Note: the PDK is modified. The flow below ran on ASAP7 with modified .lib files, in which the cells' delays, pin capacitances and power were randomly rescaled. The results are therefore not those of the original ASAP7. The other PDK files (.lef, .gds, wire RC) are unchanged.

`src/rtl/cpu_run_ctrl.sv`:
```
// Run/halt/single-step controller for a small CPU: debounced buttons, slow or fast run
// rate, and an 8-bit PC breakpoint that halts before the matching instruction executes.
module cpu_run_ctrl #(
  parameter int unsigned DEBOUNCE_CYCLES = 1000000,
  parameter int unsigned RATE_DIV        = 50000000
) (
  input  logic        clk,
  input  logic        rst,
  input  logic        btn_run,
  input  logic        btn_step,
  input  logic        mode_fast,
  input  logic        bp_en,
  input  logic [7:0]  bp_addr,
  input  logic [7:0]  pc,
  output logic        cpu_ce,
  output logic [1:0]  state,
  output logic        bp_hit,
  output logic [15:0] ce_count
);

  localparam int unsigned DBW = (DEBOUNCE_CYCLES > 1) ? $clog2(DEBOUNCE_CYCLES) : 1;
  localparam int unsigned RW  = (RATE_DIV > 2) ? $clog2(RATE_DIV) : 1;
  localparam logic [DBW-1:0] DB_LAST   = DBW'(DEBOUNCE_CYCLES - 1);
  localparam logic [RW-1:0]  RATE_LAST = RW'(RATE_DIV - 1);

  typedef enum logic [1:0] {
    StHalt = 2'b00,
    StRun  = 2'b01,
    StStep = 2'b10,
    StBrk  = 2'b11
  } state_e;

  // Button index 0 is run, index 1 is step.
  logic [1:0]     btn_raw;
  logic [1:0]     sync1_q, sync2_q, deb_q, deb_prev_q;
  logic [DBW-1:0] db_cnt_q [2];
  logic [1:0]     press;
  logic           run_press, step_press;

  assign btn_raw = {btn_step, btn_run};

  always_ff @(posedge clk or posedge rst) begin
    if (rst) begin
      sync1_q    <= '0;
      sync2_q    <= '0;
      deb_q      <= '0;
      deb_prev_q <= '0;
      for (int i = 0; i < 2; i++) db_cnt_q[i] <= '0;
    end else begin
      sync1_q    <= btn_raw;
      sync2_q    <= sync1_q;
      deb_prev_q <= deb_q;
      for (int i = 0; i < 2; i++) begin
        // Count consecutive samples that disagree with the accepted level.
        if (sync2_q[i] == deb_q[i]) begin
          db_cnt_q[i] <= '0;
        end else if (db_cnt_q[i] == DB_LAST) begin
          deb_q[i]    <= sync2_q[i];
          db_cnt_q[i] <= '0;
        end else begin
          db_cnt_q[i] <= db_cnt_q[i] + 1'b1;
        end
      end
    end
  end

  assign press      = deb_q & ~deb_prev_q;
  assign run_press  = press[0];
  assign step_press = press[1];

  state_e         state_q;
  logic [RW-1:0]  rate_q;
  logic           bp_skip_q;
  logic [15:0]    ce_count_q;
  logic           candidate, match;

  // cpu_ce is decoded combinationally so a pc/breakpoint change acts in the same cycle.
  always_comb begin
    candidate = mode_fast || (rate_q == RATE_LAST);
    match     = bp_en && (pc == bp_addr) && !bp_skip_q;
    case (state_q)
      StStep:  cpu_ce = 1'b1;
      StRun:   cpu_ce = !run_press && candidate && !match;
      default: cpu_ce = 1'b0;
    endcase
  end

  always_ff @(posedge clk or posedge rst) begin
    if (rst) begin
      state_q    <= StHalt;
      rate_q     <= '0;
      bp_skip_q  <= 1'b0;
      ce_count_q <= '0;
    end else begin
      if (cpu_ce) ce_count_q <= ce_count_q + 16'd1;
      case (state_q)
        StHalt, StBrk: begin
          rate_q <= '0;
          if (run_press) begin
            state_q   <= StRun;
            bp_skip_q <= 1'b1;
          end else if (step_press) begin
            state_q <= StStep;
          end
        end
        StStep: begin
          rate_q  <= '0;
          state_q <= StHalt;
        end
        StRun: begin
          if (run_press) begin
            state_q <= StHalt;
            rate_q  <= '0;
          end else if (candidate && match) begin
            state_q <= StBrk;
            rate_q  <= '0;
          end else begin
            if (cpu_ce) bp_skip_q <= 1'b0;
            rate_q <= (mode_fast || candidate) ? '0 : rate_q + 1'b1;
          end
        end
        default: state_q <= StHalt;
      endcase
    end
  end

  assign state    = state_q;
  assign bp_hit   = (state_q == StBrk);
  assign ce_count = ce_count_q;

endmodule

```
`config.mk`:
```
export PLATFORM = asap7
export DESIGN_NAME = cpu_run_ctrl
export DESIGN_NICKNAME = d
export VERILOG_FILES = /design/src/rtl/cpu_run_ctrl.sv
export SDC_FILE = /design/constraint.sdc
export NUM_CORES = 1
export LEC_CHECK = 0
export BC_NLDM_LIB_FILES = /design/modified/asap7sc7p5t_AO_RVT_FF_nldm_211120.lib /design/modified/asap7sc7p5t_INVBUF_RVT_FF_nldm_220122.lib /design/modified/asap7sc7p5t_OA_RVT_FF_nldm_211120.lib /design/modified/asap7sc7p5t_SIMPLE_RVT_FF_nldm_211120.lib /design/modified/asap7sc7p5t_SEQ_RVT_FF_nldm_220123.lib
export BUFFER_PORTS_ARGS = -buffer_cell BUFx4_ASAP7_75t_R
export CAP_MARGIN = 0
export CORE_MARGIN = 0.5
export CORE_UTILIZATION = 40
export CORNER = BC
export CTS_BUF_LIST = BUFx2_ASAP7_75t_R BUFx4_ASAP7_75t_R BUFx8_ASAP7_75t_R
export CTS_CLUSTER_DIAMETER = 10
export DETAILED_ROUTE_END_ITERATION = 16
export GPL_ROUTABILITY_DRIVEN = 0
export GPL_TIMING_DRIVEN = 0
export PLACE_DENSITY = 0.65
export SKIP_CTS_REPAIR_TIMING = 1
export SYNTH_ARGS = -nofsm -noshare
export SYNTH_HDL_FRONTEND = slang
export SYNTH_SLANG_ARGS = --single-unit
```
`constraint.sdc`:
```
# times in ps, capacitances in fF
create_clock -name clk -period 830 [get_ports clk]
set_input_delay 166 -clock clk [delete_from_list [all_inputs] [get_ports clk]]
set_output_delay 166 -clock clk [all_outputs]
set_load 2 [all_outputs]
```
`asap7_excerpts/config.mk`:
```
# From asap7/config.mk (excerpt)
# A value set with ?= is a default, which the design's own settings replace.
export DONT_USE_CELLS          = *x1p*_ASAP7* *xp*_ASAP7*
export DONT_USE_CELLS          += SDF* ICG*
export IO_PLACER_H             ?= M4
export IO_PLACER_V             ?= M5
export MIN_ROUTING_LAYER       ?= M2
export MIN_CLK_ROUTING_LAYER   ?= M4
export MAX_ROUTING_LAYER       ?= M7
```
`asap7_excerpts/tech.lef`:
```
# From asap7/lef/asap7_tech_1x_201209.lef (excerpt)
LAYER M1
  TYPE ROUTING ;
  DIRECTION VERTICAL ;
  PITCH 0.036 ;
  WIDTH 0.018 ;
END M1
LAYER M2
  TYPE ROUTING ;
  DIRECTION HORIZONTAL ;
  WIDTH 0.018 ;
  PITCH 0.045 0.036 ;
END M2
LAYER M3
  TYPE ROUTING ;
  DIRECTION VERTICAL ;
  PITCH 0.036 ;
  WIDTH 0.018 ;
END M3
LAYER M4
  TYPE ROUTING ;
  DIRECTION HORIZONTAL ;
  PITCH 0.048 ;
  WIDTH 0.024 ;
END M4
LAYER M5
  TYPE ROUTING ;
  DIRECTION VERTICAL ;
  PITCH 0.048 ;
  WIDTH 0.024 ;
END M5
LAYER M6
  TYPE ROUTING ;
  DIRECTION HORIZONTAL ;
  PITCH 0.064 ;
  WIDTH 0.032 ;
END M6
LAYER M7
  TYPE ROUTING ;
  DIRECTION VERTICAL ;
  PITCH 0.064 ;
  WIDTH 0.032 ;
  TYPE ROUTING ;
  DIRECTION VERTICAL ;
END M7
# From asap7/lef/asap7sc7p5t_28_R_1x_220121a.lef (excerpt)
SITE asap7sc7p5t
  CLASS CORE ;
  SIZE 0.054 BY 0.270 ;
END asap7sc7p5t
```
`asap7_excerpts/setRC.tcl`:
```
# From asap7/setRC.tcl (excerpt)
# Resistance in kohm and capacitance in fF, per um of wire. Final timing uses extracted values instead.
set_layer_rc -layer M2 -resistance 4.62311E-02 -capacitance 1.84542E-01
set_layer_rc -layer M3 -resistance 3.63251E-02 -capacitance 1.53955E-01
set_layer_rc -layer M4 -resistance 2.03083E-02 -capacitance 1.89434E-01
set_layer_rc -layer M5 -resistance 1.93005E-02 -capacitance 1.71593E-01
set_layer_rc -layer M6 -resistance 1.18619E-02 -capacitance 1.76146E-01
set_layer_rc -layer M7 -resistance 1.25311E-02 -capacitance 1.47030E-01
set_wire_rc -signal -resistance 3.23151E-02 -capacitance 1.73323E-01
set_wire_rc -clock -resistance 5.13971E-02 -capacitance 1.44549E-01
```
`asap7_excerpts/modified/cells.lib`:
```
/* modified .lib (not the original values) */
/* Excerpt of the modified library that the flow read. Cells: for some kinds of gate, the type with
   the most instances after synthesis (run 1). Some cells of the worst setup path after synthesis
   (run 1) are included. Delay tables are given for some arcs of that path, cut to the rows and
   columns near its slews and loads. Where several tables fit an arc's edges, the slowest sets its
   delay; tables that set no delay on this path are left out. Further tables are examples, with
   their first few index points only. Units and nominal conditions, the same in each file, are given
   once. Other cells, attributes and tables are omitted. */
/* /design/modified/asap7sc7p5t_AO_RVT_FF_nldm_211120.lib (modified) */
library (asap7sc7p5t_AO_RVT_FF_nldm_211120) {
  delay_model : table_lookup;
  capacitive_load_unit (1,ff);
  leakage_power_unit : "1pW";
  time_unit : "1ps";
  voltage_unit : "1V";
  nom_voltage : 0.77;
  lu_table_template (delay_template_7x7_x1) {
    variable_1 : input_net_transition;
    variable_2 : total_output_net_capacitance;
  }
  cell (AOI21x1_ASAP7_75t_R) {
    area : 0.11664;
    leakage_power () {
      value : 75.945;
    }
    pin (Y) {
      direction : output;
      function : "(!A1 * !B) + (!A2 * !B)";
      timing () {
        related_pin : "A1";
        timing_sense : negative_unate;
        timing_type : combinational;
        cell_rise (delay_template_7x7_x1) {
          index_1 ("5, 10");
          index_2 ("0.36, 0.72");
          values ( \
            "6.32623, 7.42463", \
            "7.32285, 8.54394" \
          );
        }
      }
    }
    pin (A1) {
      direction : input;
      capacitance : 1.1902;
      rise_capacitance : 1.17435;
      fall_capacitance : 1.1902;
    }
    pin (A2) {
      direction : input;
      capacitance : 1.04618;
      rise_capacitance : 1.04529;
      fall_capacitance : 1.04618;
    }
    pin (B) {
      direction : input;
      capacitance : 1.19196;
      rise_capacitance : 1.19196;
      fall_capacitance : 1.18956;
    }
  }
}
/* /design/modified/asap7sc7p5t_INVBUF_RVT_FF_nldm_220122.lib (modified) */
library (asap7sc7p5t_INVBUF_RVT_FF_nldm_211120) {
  lu_table_template (delay_template_7x7_x1) {
    variable_1 : input_net_transition;
    variable_2 : total_output_net_capacitance;
  }
  cell (BUFx2_ASAP7_75t_R) {
    area : 0.0729;
    leakage_power () {
      value : 77.411;
    }
    pin (Y) {
      direction : output;
      function : "A";
      timing () {
        related_pin : "A";
        timing_sense : positive_unate;
        timing_type : combinational;
        cell_fall (delay_template_7x7_x1) {
          index_1 ("20, 40");
          index_2 ("2.88, 5.76, 11.52, 23.04");
          values ( \
            "39.3322, 46.6448, 59.9574, 85.9471", \
            "48.7582, 56.3201, 69.8075, 95.8305" \
          );
        }
      }
    }
    pin (A) {
      direction : input;
      capacitance : 0.582812;
      rise_capacitance : 0.582812;
      fall_capacitance : 0.582473;
    }
  }
  cell (INVx1_ASAP7_75t_R) {
    area : 0.04374;
    leakage_power () {
      value : 34.8993;
    }
    pin (Y) {
      direction : output;
      function : "!A";
      timing () {
        related_pin : "A";
        timing_sense : negative_unate;
        timing_type : combinational;
        cell_rise (delay_template_7x7_x1) {
          index_1 ("20, 40, 80");
          index_2 ("1.44, 2.88");
          values ( \
            "14.5588, 20.2536", \
            "19.3866, 27.0153", \
            "26.1957, 36.3649" \
          );
        }
      }
    }
    pin (A) {
      direction : input;
      capacitance : 0.622182;
      rise_capacitance : 0.622147;
      fall_capacitance : 0.622182;
    }
  }
}
/* /design/modified/asap7sc7p5t_OA_RVT_FF_nldm_211120.lib (modified) */
library (asap7sc7p5t_OA_RVT_FF_nldm_211120) {
  lu_table_template (delay_template_7x7_x1) {
    variable_1 : input_net_transition;
    variable_2 : total_output_net_capacitance;
  }
  cell (OA31x2_ASAP7_75t_R) {
    area : 0.2187;
    pin (Y) {
      direction : output;
      function : "(A1 * B1) + (A2 * B1) + (A3 * B1)";
      timing () {
        related_pin : "A3";
        timing_sense : positive_unate;
        timing_type : combinational;
        cell_fall (delay_template_7x7_x1) {
          index_1 ("10, 20");
          index_2 ("1.44, 2.88, 5.76");
          values ( \
            "22.653, 25.8581, 31.1771", \
            "26.1389, 29.3315, 34.6112" \
          );
        }
      }
    }
    pin (A1) {
      direction : input;
      capacitance : 1.21131;
      rise_capacitance : 1.18883;
      fall_capacitance : 1.21131;
    }
    pin (A2) {
      direction : input;
      capacitance : 1.21665;
      rise_capacitance : 1.19691;
      fall_capacitance : 1.21665;
    }
    pin (A3) {
      direction : input;
      capacitance : 1.43678;
      rise_capacitance : 1.43678;
      fall_capacitance : 1.4348;
    }
    pin (B1) {
      direction : input;
      capacitance : 0.689643;
      rise_capacitance : 0.689643;
      fall_capacitance : 0.680314;
    }
  }
  cell (OAI21x1_ASAP7_75t_R) {
    area : 0.11664;
    leakage_power () {
      value : 124.541;
    }
    pin (Y) {
      direction : output;
      function : "(!A1 * !A2) + (!B)";
    }
    pin (A1) {
      direction : input;
      capacitance : 1.53662;
      rise_capacitance : 1.53662;
      fall_capacitance : 1.5189;
    }
    pin (A2) {
      direction : input;
      capacitance : 1.33786;
      rise_capacitance : 1.33624;
      fall_capacitance : 1.33786;
    }
    pin (B) {
      direction : input;
      capacitance : 1.70982;
      rise_capacitance : 1.70905;
      fall_capacitance : 1.70982;
    }
  }
}
/* /design/modified/asap7sc7p5t_SIMPLE_RVT_FF_nldm_211120.lib (modified) */
library (asap7sc7p5t_SIMPLE_RVT_FF_nldm_250407) {
  lu_table_template (delay_template_7x7) {
    variable_1 : input_net_transition;
    variable_2 : total_output_net_capacitance;
  }
  power_lut_template (power_template_7x7) {
    variable_1 : input_transition_time;
    variable_2 : total_output_net_capacitance;
  }
  cell (AND3x1_ASAP7_75t_R) {
    area : 0.08748;
    cell_leakage_power : 101.237;
    leakage_power () {
      value : 101.237;
    }
    pin (Y) {
      direction : output;
      function : "(A * B * C)";
      internal_power () {
        related_pin : "C";
        rise_power (power_template_7x7) {
          index_1 ("5, 10");
          index_2 ("0.72, 1.44");
          values ( \
            "0.441792, 0.45379", \
            "0.428765, 0.440634" \
          );
        }
      }
    }
    pin (A) {
      direction : input;
      capacitance : 0.58799;
      rise_capacitance : 0.58718;
      fall_capacitance : 0.58799;
    }
    pin (B) {
      direction : input;
      capacitance : 0.551202;
      rise_capacitance : 0.551202;
      fall_capacitance : 0.541148;
    }
    pin (C) {
      direction : input;
      capacitance : 0.580875;
      rise_capacitance : 0.580875;
      fall_capacitance : 0.57013;
    }
  }
  cell (AND4x1_ASAP7_75t_R) {
    area : 0.10206;
    pin (Y) {
      direction : output;
      function : "(A * B * C * D)";
      timing () {
        related_pin : "A";
        timing_sense : positive_unate;
        timing_type : combinational;
        cell_fall (delay_template_7x7) {
          index_1 ("10, 20");
          index_2 ("1.44, 2.88, 5.76");
          values ( \
            "17.4144, 21.7889, 30.2015", \
            "20.6108, 25.051, 33.4938" \
          );
        }
      }
    }
    pin (A) {
      direction : input;
      capacitance : 0.591831;
      rise_capacitance : 0.590749;
      fall_capacitance : 0.591831;
    }
    pin (B) {
      direction : input;
      capacitance : 0.552473;
      rise_capacitance : 0.552473;
      fall_capacitance : 0.542984;
    }
    pin (C) {
      direction : input;
      capacitance : 0.5509;
      rise_capacitance : 0.5509;
      fall_capacitance : 0.540569;
    }
    pin (D) {
      direction : input;
      capacitance : 0.56705;
      rise_capacitance : 0.56705;
      fall_capacitance : 0.556063;
    }
  }
  cell (NAND2x1_ASAP7_75t_R) {
    area : 0.08748;
    cell_leakage_power : 64.2601;
    leakage_power () {
      value : 64.2601;
    }
    pin (Y) {
      direction : output;
      function : "(!A) + (!B)";
      timing () {
        related_pin : "A";
        timing_sense : negative_unate;
        timing_type : combinational;
        cell_rise (delay_template_7x7) {
          index_1 ("5, 10");
          index_2 ("0.72, 1.44");
          values ( \
            "8.91818, 11.2208", \
            "10.8031, 13.1194" \
          );
        }
      }
      internal_power () {
        related_pin : "B";
        rise_power (power_template_7x7) {
          index_1 ("5, 10");
          index_2 ("0.72, 1.44, 2.88");
          values ( \
            "0.349639, 0.382269, 0.412124", \
            "0.318892, 0.347201, 0.380129" \
          );
        }
      }
    }
    pin (A) {
      direction : input;
      capacitance : 1.34872;
      rise_capacitance : 1.34872;
      fall_capacitance : 1.30664;
    }
    pin (B) {
      direction : input;
      capacitance : 1.35069;
      rise_capacitance : 1.34868;
      fall_capacitance : 1.35069;
    }
  }
  cell (NOR2x1_ASAP7_75t_R) {
    area : 0.08748;
    cell_leakage_power : 45.4142;
    leakage_power () {
      value : 45.4142;
    }
    pin (Y) {
      direction : output;
      function : "(!A * !B)";
      timing () {
        related_pin : "A";
        timing_sense : negative_unate;
        timing_type : combinational;
        cell_rise (delay_template_7x7) {
          index_1 ("5, 10");
          index_2 ("0.72, 1.44, 2.88");
          values ( \
            "7.13901, 9.12662, 13.0141", \
            "8.42133, 10.4724, 14.3794" \
          );
        }
      }
    }
    pin (A) {
      direction : input;
      capacitance : 1.19838;
      rise_capacitance : 1.15803;
      fall_capacitance : 1.19838;
    }
    pin (B) {
      direction : input;
      capacitance : 1.21461;
      rise_capacitance : 1.21461;
      fall_capacitance : 1.21245;
    }
  }
  cell (OR3x1_ASAP7_75t_R) {
    area : 0.08748;
    cell_leakage_power : 93.9206;
    leakage_power () {
      value : 93.9206;
    }
    pin (Y) {
      direction : output;
      function : "(A) + (B) + (C)";
      timing () {
        related_pin : "A";
        timing_sense : positive_unate;
        timing_type : combinational;
        cell_rise (delay_template_7x7) {
          index_1 ("5, 10");
          index_2 ("0.72, 1.44");
          values ( \
            "19.7713, 23.8909", \
            "22.5566, 26.6813" \
          );
        }
      }
    }
    pin (A) {
      direction : input;
      capacitance : 0.817119;
      rise_capacitance : 0.817119;
      fall_capacitance : 0.815584;
    }
    pin (B) {
      direction : input;
      capacitance : 0.766484;
      rise_capacitance : 0.751825;
      fall_capacitance : 0.766484;
    }
    pin (C) {
      direction : input;
      capacitance : 0.807835;
      rise_capacitance : 0.791454;
      fall_capacitance : 0.807835;
    }
  }
  cell (TIEHIx1_ASAP7_75t_R) {
    area : 0.04374;
    cell_leakage_power : 1.24538;
    leakage_power () {
      value : 1.24538;
    }
    pin (H) {
      direction : output;
      function : "1";
    }
  }
  cell (XNOR2x2_ASAP7_75t_R) {
    area : 0.16038;
    cell_leakage_power : 175.976;
    leakage_power () {
      value : 175.976;
    }
    pin (Y) {
      direction : output;
      function : "(A * B) + (!A * !B)";
      timing () {
        related_pin : "B";
        timing_sense : negative_unate;
        timing_type : combinational;
        when : "!A";
        cell_fall (delay_template_7x7) {
          index_1 ("5, 10");
          index_2 ("1.44, 2.88");
          values ( \
            "40.7696, 45.0768", \
            "42.7618, 47.0605" \
          );
        }
      }
    }
    pin (A) {
      direction : input;
      capacitance : 1.08224;
      rise_capacitance : 1.07583;
      fall_capacitance : 1.08224;
    }
    pin (B) {
      direction : input;
      capacitance : 1.01434;
      rise_capacitance : 1.01434;
      fall_capacitance : 0.918217;
    }
  }
}
/* /design/modified/asap7sc7p5t_SEQ_RVT_FF_nldm_220123.lib (modified) */
library (asap7sc7p5t_SEQ_RVT_FF_nldm_220123) {
  lu_table_template (delay_template_7x7) {
    variable_1 : input_net_transition;
    variable_2 : total_output_net_capacitance;
  }
  power_lut_template (passive_power_template_7x1) {
    variable_1 : input_transition_time;
  }
  cell (DFFASRHQNx1_ASAP7_75t_R) {
    area : 0.37908;
    leakage_power () {
      value : 177.324;
    }
    pin (QN) {
      direction : output;
      function : "IQN";
      timing () {
        related_pin : "CLK";
        timing_sense : non_unate;
        timing_type : rising_edge;
        cell_rise (delay_template_7x7) {
          index_1 ("5, 10");
          index_2 ("0.72, 1.44");
          values ( \
            "40.6383, 44.5234", \
            "42.3049, 46.2011" \
          );
        }
      }
    }
    pin (CLK) {
      direction : input;
      capacitance : 0.472963;
      rise_capacitance : 0.472963;
      fall_capacitance : 0.472781;
      internal_power () {
        when : "(!D * !RESETN * !SETN * !QN)";
        rise_power (passive_power_template_7x1) {
          index_1 ("5, 10, 20");
          values ( \
            "0.47499, 0.468117, 0.46146" \
          );
        }
      }
    }
    pin (D) {
      direction : input;
      capacitance : 0.586023;
      rise_capacitance : 0.586023;
      fall_capacitance : 0.58328;
    }
    pin (RESETN) {
      direction : input;
      capacitance : 0.754734;
      rise_capacitance : 0.754734;
      fall_capacitance : 0.752285;
    }
    pin (SETN) {
      direction : input;
      capacitance : 1.09459;
      rise_capacitance : 1.09238;
      fall_capacitance : 1.09459;
    }
    ff (IQN,IQNN) {
      clear : "!SETN";
      clocked_on : "CLK";
      next_state : "!D";
      preset : "!RESETN";
    }
  }
}
```
Results with the modified .lib:
Cells and area after synthesis (run 1), for the excerpt's cell types
Instances and area
  DFFASRHQNx1: count 93, total area 35.254 µm²
  AND3x1: count 52, total area 4.549 µm²
  NAND2x1: count 45, total area 3.937 µm²
  INVx1: count 38, total area 1.662 µm²
  OR3x1: count 24, total area 2.100 µm²
  XNOR2x2: count 20, total area 3.208 µm²
  OAI21x1: count 16, total area 1.866 µm²
  BUFx2: count 10, total area 0.729 µm²
  AND4x1: count 7, total area 0.714 µm²
  NOR2x1: count 5, total area 0.437 µm²
  AOI21x1: count 4, total area 0.467 µm²
  OA31x2: count 2, total area 0.437 µm²
  TIEHIx1: count 1, total area 0.044 µm²
  types not in the excerpt (16): count 106, total area 11.751 µm²
  total: count 423, total area 67.155 µm²

Worst setup path after synthesis (run 1), arc by arc
No wires, ideal clock.
Start of the path
  path kind: in2out
  input arrival: 166.0 ps
Arcs
  XNOR2x2: pins B->Y, edges rise->fall, slew at the input 0.0 ps, output load 0.54 fF, arc delay 36.1 ps, arrival at the output 202.1 ps
  OA211x2: pins C->Y, edges fall->fall, slew at the input 10.6 ps, output load 1.90 fF, arc delay 37.8 ps, arrival at the output 239.9 ps
  AND4x1: pins A->Y, edges fall->fall, slew at the input 15.8 ps, output load 2.24 fF, arc delay 21.7 ps, arrival at the output 261.7 ps
  OA31x2: pins A3->Y, edges fall->fall, slew at the input 16.8 ps, output load 5.62 fF, arc delay 33.3 ps, arrival at the output 294.9 ps
  BUFx2: pins A->Y, edges fall->fall, slew at the input 25.3 ps, output load 10.69 fF, arc delay 60.6 ps, arrival at the output 355.6 ps
  INVx1: pins A->Y, edges fall->rise, slew at the input 56.7 ps, output load 2.00 fF, arc delay 25.6 ps, arrival at the output 381.2 ps
At the end point
  arrival time: 381.2 ps
  data required time: 664.0 ps
  setup slack: 282.8 ps

Results with the modified .lib:
==> impl_metrics.json, run 1 <==
{
  "status": "complete, no violations",
  "wl_per_cell_um": 1.601,
  "internal_power_uw": 225.9,
  "final_max_slew_viol_count": 0,
  "dr_wl_m3_um": 537,
  "yosys_register_bits": 93,
  "max_freq_ghz": 1.411,
  "portBuffers": 41,
  "cp_max_fo": 10,
  "seq_area_frac_synth_pct": 52.50,
  "clockPowerShare_pct": 40.9,
  "cts_tree": "built",
  "setup_violations": 0,
  "wl_m2_um": 434,
  "drt_pass1_iterations": 3,
  "ant_nets": 0,
  "switching_share_pct": 22.16,
  "fp.dieW_um": 13.96,
  "switchingPower_uw": 64.33,
  "start_util_pct": 41.00,
  "fin_util_pct": 48.84,
  "clk_pin_slew_ps": 35,
  "final_area_um2": 79.99,
  "hold_depth": 1,
  "whs_ps": 32.62,
  "leakagePower_nw": 44.51,
  "synth.avg_cell_area_um2": 0.1588,
  "finalPower_uw": 290.2,
  "hold_class": "reg -> reg",
  "crit_required_ps": 664,
  "cp.arrival_ps": 543,
  "nets": 590,
  "synth_area_um2": 67.16,
  "r2r_cells": 6,
  "dp.cells": 651,
  "drc_errors": 0,
  "vdd_drop_max_uv": 1011,
  "diodes": 0,
  "layout-drive-gt1-share_pct": 29.67,
  "placeableCoreArea_um2": 163.8,
  "min_period_ps": 708.6,
  "seqPwrFrac_pct": 50.1,
  "grt_pass1_vias": 4067,
  "period_share_pct": 85.37,
  "worstMarginPinSlew_ps": 121.3,
  "dieHeight_um": 13.96,
  "via_per_inst": 6.385,
  "regArea_um2": 35.25,
  "ioPinCount": 42,
  "multiInputGateArea_um2": 29.47,
  "grt_pass1_wl_um": 1838,
  "netlist_instances": 423,
  "critical_path_class": "reg -> out",
  "clock_latency_ps": 99,
  "comb_power_share_pct": 9.0,
  "synth_cell_types": 29,
  "ys_warn_count": 1,
  "start_kind": "flop",
  "clock-root-buffer": "BUFx4",
  "cap_violations": 0,
  "grtUsageTotal_pct": 7.148,
  "final_cell_mix": "93 x DFFASRHQNx1, 93 x TIEHIx1, 52 x AND3x1",
  "area_delta_synth_final_pct": 19.11,
  "grt_max_degree": 52,
  "post-dp-hpwl_um": 775.7,
  "cp-startpoint": "rate_q[0]",
  "rr_startpoint": "rate_q[1]",
  "min_from": "sync1_q[1]",
  "cts.sinks": 93,
  "cts_buffers": 9,
  "die_area_um2": 194.8,
  "end_kind": "primary output",
  "drtIter0Drc": 100,
  "core.rowCount": 47,
  "routed_wl_um": 1068,
  "placed_cell_area_um2": 78.46,
  "power_density_nw_per_um2": 3629,
  "cts_buffer_depth": 2,
  "max_slew_margin_pct": 62.08,
  "fin_skew_ps": 5.816,
  "final.setup.worst_slack_ps": 121.4,
  "num_vias": 4259,
  "dp_slack_ps": 188.7,
  "hold_viol_final": 0,
  "route.m4.wl_um": 62,
  "overflow": 0,
  "htree_levels": 3,
  "rsz0062_at_grt": "no",
  "fin_setup_tns_ps": 0,
  "fillers": 834,
  "final_cells": 667
}
[cell usage after synthesis]
master       instances  share of area (%)
OA211x2              1               0.17
OR2x2               18                2.3
BUFx2               10                1.1
TIEHIx1              1              0.065
INVx1               38                2.5
NOR3x1               1               0.24
OR3x1               24                3.1
AND3x1              52                6.8
OA31x2               2               0.65
AND2x2              23                3.0
AND4x1               7                1.1
XNOR2x2             20                4.8
NAND2x1             45                5.9
AOI21x1              4               0.69
OR4x1               12                1.8
NOR2x1               5               0.65
OR2x4                6                1.0
AND5x1               1               0.17
AO21x1               1               0.13
OA21x2               5               0.76
AO32x1               1               0.17
OR5x1               11                1.9
AND3x2               1               0.15
OR3x4                3               0.59
OR4x2                2               0.35
XOR2x2              17                4.1
DFFASRHQNx1         93                 52
OR5x2                3               0.59
OAI21x1             16                2.8
[path summary, 6_finish.rpt]
path	to	slack [ps]
max	cpu_ce	121
min	sync2_q[1]	33
max reg2reg	rate_q[24]	279
min reg2reg	sync2_q[1]	33
max in group asynchronous	rate_q[16]	611
min in group asynchronous	ce_count[6]	105
[cell type report]
type / count / area share, %
Sequential cell: 93 / 44.08
Inverter: 38 / 2.114
Tap cell: 94 / 3.427
Tie cell: 93 / 5.086
Clock inverter: 1 / 0.09114
Multi-Input combinational cell: 281 / 36.84
Buffer: 10 / 0.9114
Clock buffer: 15 / 1.823
Timing Repair Buffer: 42 / 5.633
[state kept, by name, indices dropped and copies added (netlist names)]
signal,count
state,2
sync2_q,2
deb_q,2
bp_skip_q,1
db_cnt_q,40
sync1_q,2
deb_prev_q,2
rate_q,26
ce_count,16
[worst max-delay path, stage by stage (launching register included)]
cell and delay, ps:
DFFASRHQNx1 67, OR5x2 100, OR4x2 75, OA31x2 33, OA31x2 36, BUFx2 67, INVx1 17, BUFx4 43
[power groups by stage]
stage / sequential (mW) / clock [mW] / combinational [mW]
finish: 0.145 / 0.119 / 0.0262
global route: 0.145 / 0.126 / 0.0276
CTS: 0.145 / 0.121 / 0.0263
detailed placement: 0.150 / 0 / 0.0263
global placement: 0.151 / 0 / 0.0249
floorplan: 0.150 / 0 / 0.0176
[metal layers]
layer / share of wire (%) / track usage, %
M3: 50 / 13.73
M6: 0 / 0
M2: 41 / 17.30
M4: 5.8 / 1.657
M5: 3.1 / 2.491
M7: 0 / 0
[kinds of logic after synthesis]
logic type                count (synthesis)  share of synthesized area [%]
other                                     1                        0.06513
DFF                                      93                          52.50
buffers and inverters                    48                          3.561
AOI/OAI and AO/OA                        30                          5.363
xor gates and xnor gates                 37                          8.836
and+or+nand+nor                         214                          29.68
No activity file was read; power rests on OpenSTA's default activity.
==> run 2, diff against run 1 <==
Settings changed: CORE_UTILIZATION 40 to 55, PLACE_DENSITY 0.65 to 0.82.
Results with the modified .lib:
==> impl_metrics.json, run 2 (synthesis gave the netlist of run 1 again) <==
{
  "min_period_ps": 708.9,
  "hold_class": "reg -> reg",
  "cp_max_fo": 10,
  "final.setup.worst_slack_ps": 121.1,
  "multiInputGateArea_um2": 29.47,
  "end_kind": "primary output",
  "dieHeight_um": 12.05,
  "seqPwrFrac_pct": 48.4,
  "cp.arrival_ps": 543,
  "dp_slack_ps": 196.1,
  "diodes": 0,
  "fin_skew_ps": 6.664,
  "switchingPower_uw": 69.04,
  "fillers": 576,
  "grt_max_degree": 33,
  "post-dp-hpwl_um": 777,
  "portBuffers": 41,
  "final_max_slew_viol_count": 0,
  "critical_path_class": "reg -> out",
  "num_vias": 4305,
  "status": "complete, no violations",
  "area_delta_synth_final_pct": 19.24,
  "clockPowerShare_pct": 42.6,
  "fin_setup_tns_ps": 0,
  "cts_buffer_depth": 2,
  "switching_share_pct": 22.97,
  "fp.dieW_um": 12.05,
  "rsz0062_at_grt": "no",
  "comb_power_share_pct": 9.1,
  "power_density_nw_per_um2": 3753,
  "clk_pin_slew_ps": 38,
  "period_share_pct": 85.40,
  "cap_violations": 0,
  "cts_tree": "built",
  "max_freq_ghz": 1.411,
  "setup_violations": 0,
  "start_util_pct": 56.72,
  "drc_errors": 0,
  "clock-root-buffer": "BUFx4",
  "vdd_drop_max_uv": 1945,
  "worstMarginPinSlew_ps": 131.8,
  "ant_nets": 0,
  "max_slew_margin_pct": 58.82,
  "core.rowCount": 40,
  "grtUsageTotal_pct": 9.135,
  "layout-drive-gt1-share_pct": 29.79,
  "regArea_um2": 35.25,
  "top_register": "db_cnt_q",
  "drtIter0Drc": 79,
  "grt_pass1_wl_um": 1786,
  "grt_pass1_vias": 4039,
  "wl_per_cell_um": 1.593,
  "placeableCoreArea_um2": 118.4,
  "cts_buffers": 9,
  "die_area_um2": 145.2,
  "leakagePower_nw": 45.02,
  "overflow": 0,
  "drt_pass1_iterations": 4,
  "htree_levels": 3,
  "crit_required_ps": 664,
  "ioPinCount": 42,
  "hold_viol_final": 0,
  "start_kind": "flop",
  "largest_reg_flops": 40,
  "nets": 591,
  "internal_power_uw": 231.4,
  "routed_wl_um": 1042,
  "final_cell_mix": "93 x DFFASRHQNx1, 93 x TIEHIx1, 52 x AND3x1",
  "clock_latency_ps": 100,
  "cts.sinks": 93,
  "via_per_inst": 6.583
}
[run 2: worst max-delay path, cell delays in order (launching register included)]
cell         delay [ps]
DFFASRHQNx1          67
OR5x2               100
OR4x2                75
OA31x2               33
OA31x2               36
BUFx2                67
INVx1                18
BUFx4                43
[run 2: area by class of cell]
class,instances,area share (%)
tie cells,93,5.080
clock inverters,4,0.4734
clock buffers,12,1.675
plain buffers,10,0.9104
inverters,38,2.094
flip-flops and latches,93,44.03
well taps,80,2.913
repair buffers,43,6.027
multi-input cells,281,36.80
[run 2: per-stage QoR]
stage	hold WS, ps	power [mW]	instance area, µm²	util (%)	std cells
finish	30.53	0.3005	80.07	67.64	654
global route	31.27	0.3083	80.07	67.64	654
CTS	31.62	0.3016	80.07	67.64	654
detailed placement	35.45	0.1772	78.35	66.18	638
global placement	35.63	0.1753	77.70	65.63	636
floorplan	34.80	0.1679	71.18	-	515
[run 2: per-layer routing]
layer  up-vias  routed length (µm)  global-route usage [%]
M3         206                 548                   18.66
M2        2435                 387                   21.37
M1        1625                   -                       -
M6           0                   0                       0
M5           0                  22                   2.498
M7           -                   0                       0
M4          39                  83                   2.448
[run 2: power by group through the flow]
stage               logic, mW  registers, mW  clock network (mW)
floorplan              0.0176          0.150                   0
global placement       0.0247          0.151                   0
detailed placement     0.0272          0.150                   0
CTS                    0.0272          0.145               0.129
global route           0.0285          0.146               0.134
finish                 0.0273          0.145               0.128
[run 2: worst paths after layout]
kind | from | endpoint | slack [ps] | cells past startpoint
setup / recovery | rate_q[0] | cpu_ce | 121 | 7
setup reg to reg | rate_q[2] | rate_q[24] | 281 | 6
min in group asynchronous | rst | rate_q[21] | 106 | 2
hold reg to reg | sync1_q[1] | sync2_q[1] | 31 | 1
max in group asynchronous | rst | ce_count[12] | 564 | 4
hold / removal | sync1_q[1] | sync2_q[1] | 31 | 1
==> run 3, diff against run 2 <==
Settings changed: RECOVER_POWER from default to 50.
Results with the modified .lib:
==> impl_metrics.json, run 3 (synthesis gave the netlist of run 1 again) <==
{
  "status": "complete, no violations",
  "fin_skew_ps": 6.853,
  "largest_reg_flops": 40,
  "dieHeight_um": 12.05,
  "leakagePower_nw": 44.50,
  "final_max_slew_viol_count": 0,
  "clock_latency_ps": 100,
  "end_kind": "primary output",
  "drtIter0Drc": 89,
  "cts_buffers": 9,
  "final_cells": 654,
  "fp.dieW_um": 12.05,
  "drc_errors": 0,
  "wl_per_cell_um": 1.587,
  "final_cell_mix": "93 x DFFASRHQNx1, 93 x TIEHIx1, 52 x AND3x1",
  "start_util_pct": 56.72,
  "core.rowCount": 40,
  "hold_class": "reg -> reg",
  "ioPinCount": 42,
  "critical_path_class": "reg -> out",
  "portBuffers": 41,
  "post-dp-hpwl_um": 777,
  "htree_levels": 3,
  "cap_violations": 0,
  "cp_max_fo": 10,
  "dp_slack_ps": 196.1,
  "slowest_stage": "OR5x2",
  "final.setup.worst_slack_ps": 121.6,
  "dp.cells": 638,
  "diodes": 0,
  "placed_cell_area_um2": 78.35,
  "crit_required_ps": 664,
  "min_period_ps": 708.4,
  "grtUsageTotal_pct": 9.135,
  "area_delta_synth_final_pct": 18.48,
  "cp-startpoint": "rate_q[0]",
  "period_share_pct": 85.36,
  "slowest_delay_ps": 100,
  "cp.arrival_ps": 542,
  "cts.sinks": 93,
  "nets": 591,
  "fin_util_pct": 67.20,
  "worstMarginPinSlew_ps": 230.0,
  "clock-root-buffer": "BUFx4",
  "final_area_um2": 79.56,
  "grt_max_degree": 33,
  "die_area_um2": 145.2,
  "start_kind": "flop",
  "fin_setup_tns_ps": 0,
  "max_slew_margin_pct": 28.13,
  "grt_pass1_wl_um": 1786,
  "drt_pass1_iterations": 4,
  "layout-drive-gt1-share_pct": 29.62,
  "cts_buffer_depth": 2,
  "max_freq_ghz": 1.412,
  "rr_startpoint": "rate_q[2]",
  "hold_viol_final": 0,
  "reg2reg_slack_ps": 281,
  "clk_pin_slew_ps": 38,
  "top_register": "db_cnt_q",
  "vdd_drop_max_uv": 1943,
  "num_vias": 4282,
  "cp_common_cell": "OA31x2",
  "setup_violations": 0,
  "via_per_inst": 6.547,
  "path_cells": "OR5x2 > OR4x2 > OA31x2 > OA31x2 > BUFx2 > INVx1 > BUFx4",
  "crit_path_end": "cpu_ce",
  "power_density_nw_per_um2": 3754,
  "overflow": 0,
  "grt_pass1_vias": 4039,
  "whs_ps": 30.90,
  "cts_tree": "built",
  "placeableCoreArea_um2": 118.4,
  "routed_wl_um": 1038,
  "r2r_end": "rate_q[24]",
  "rsz0062_at_grt": "no",
  "r2r_cells": 6,
  "finalPower_uw": 298.7,
  "ant_nets": 0
}
[run 3: cell types whose count changed in the layout (fill, tap and decap cells not counted)]
cell / change
INVx1: +1
BUFx2: +2
INVx2: -1
BUFx16f: -2
[run 3: layout make-up]
| class | count | area, µm² |
|---|---|---|
| fillers | 582 | 38.83 |
| flip-flops and latches | 93 | 35.25 |
| multi-input cells | 281 | 29.47 |
| repair buffers | 43 | 4.330 |
| tie cells | 93 | 4.068 |
| well taps | 80 | 2.333 |
| inverters | 38 | 1.662 |
| clock buffers | 12 | 1.341 |
| plain buffers | 10 | 0.7290 |
| clock inverters | 4 | 0.3791 |
[run 3: worst min path at each step]
| stage | from | end | slack (ps) | cells past startpoint |
|---|---|---|---|---|
| 3_5_place_dp | sync1_q[0] | sync2_q[0] | 35 | 1 |
| 5_1_grt | sync1_q[1] | sync2_q[1] | 31 | 1 |
| 4_1_cts | sync1_q[1] | sync2_q[1] | 32 | 1 |
| 3_3_place_gp | sync1_q[1] | sync2_q[1] | 36 | 1 |
| 6_report | sync1_q[1] | sync2_q[1] | 31 | 1 |
| 2_1_floorplan | sync1_q[0] | sync2_q[0] | 35 | 1 |
[run 3: worst max-delay path: cells and delay by family, from the launching register on]
family	cells	cell delay, ps
buffers and inverters	3	128
flip-flops	1	68
AO/OA/AOI/OAI	2	69
AND/OR/NAND/NOR	2	175
[run 3: metal layers]
| metal | routed length (µm) | global-route usage (%) |
|---|---|---|
| M2 | 387 | 21.37 |
| M3 | 544 | 18.66 |
| M4 | 82 | 2.448 |
| M5 | 22 | 2.498 |
| M6 | 1 | 0 |
| M7 | 0 | 0 |
[run 3: power breakdown]
group / total (mW) / internal, mW / switching [mW]
Clock: 0.128 / 0.0720 / 0.0557
Sequential: 0.145 / 0.144 / 0.00170
Combinational: 0.0254 / 0.0141 / 0.0113
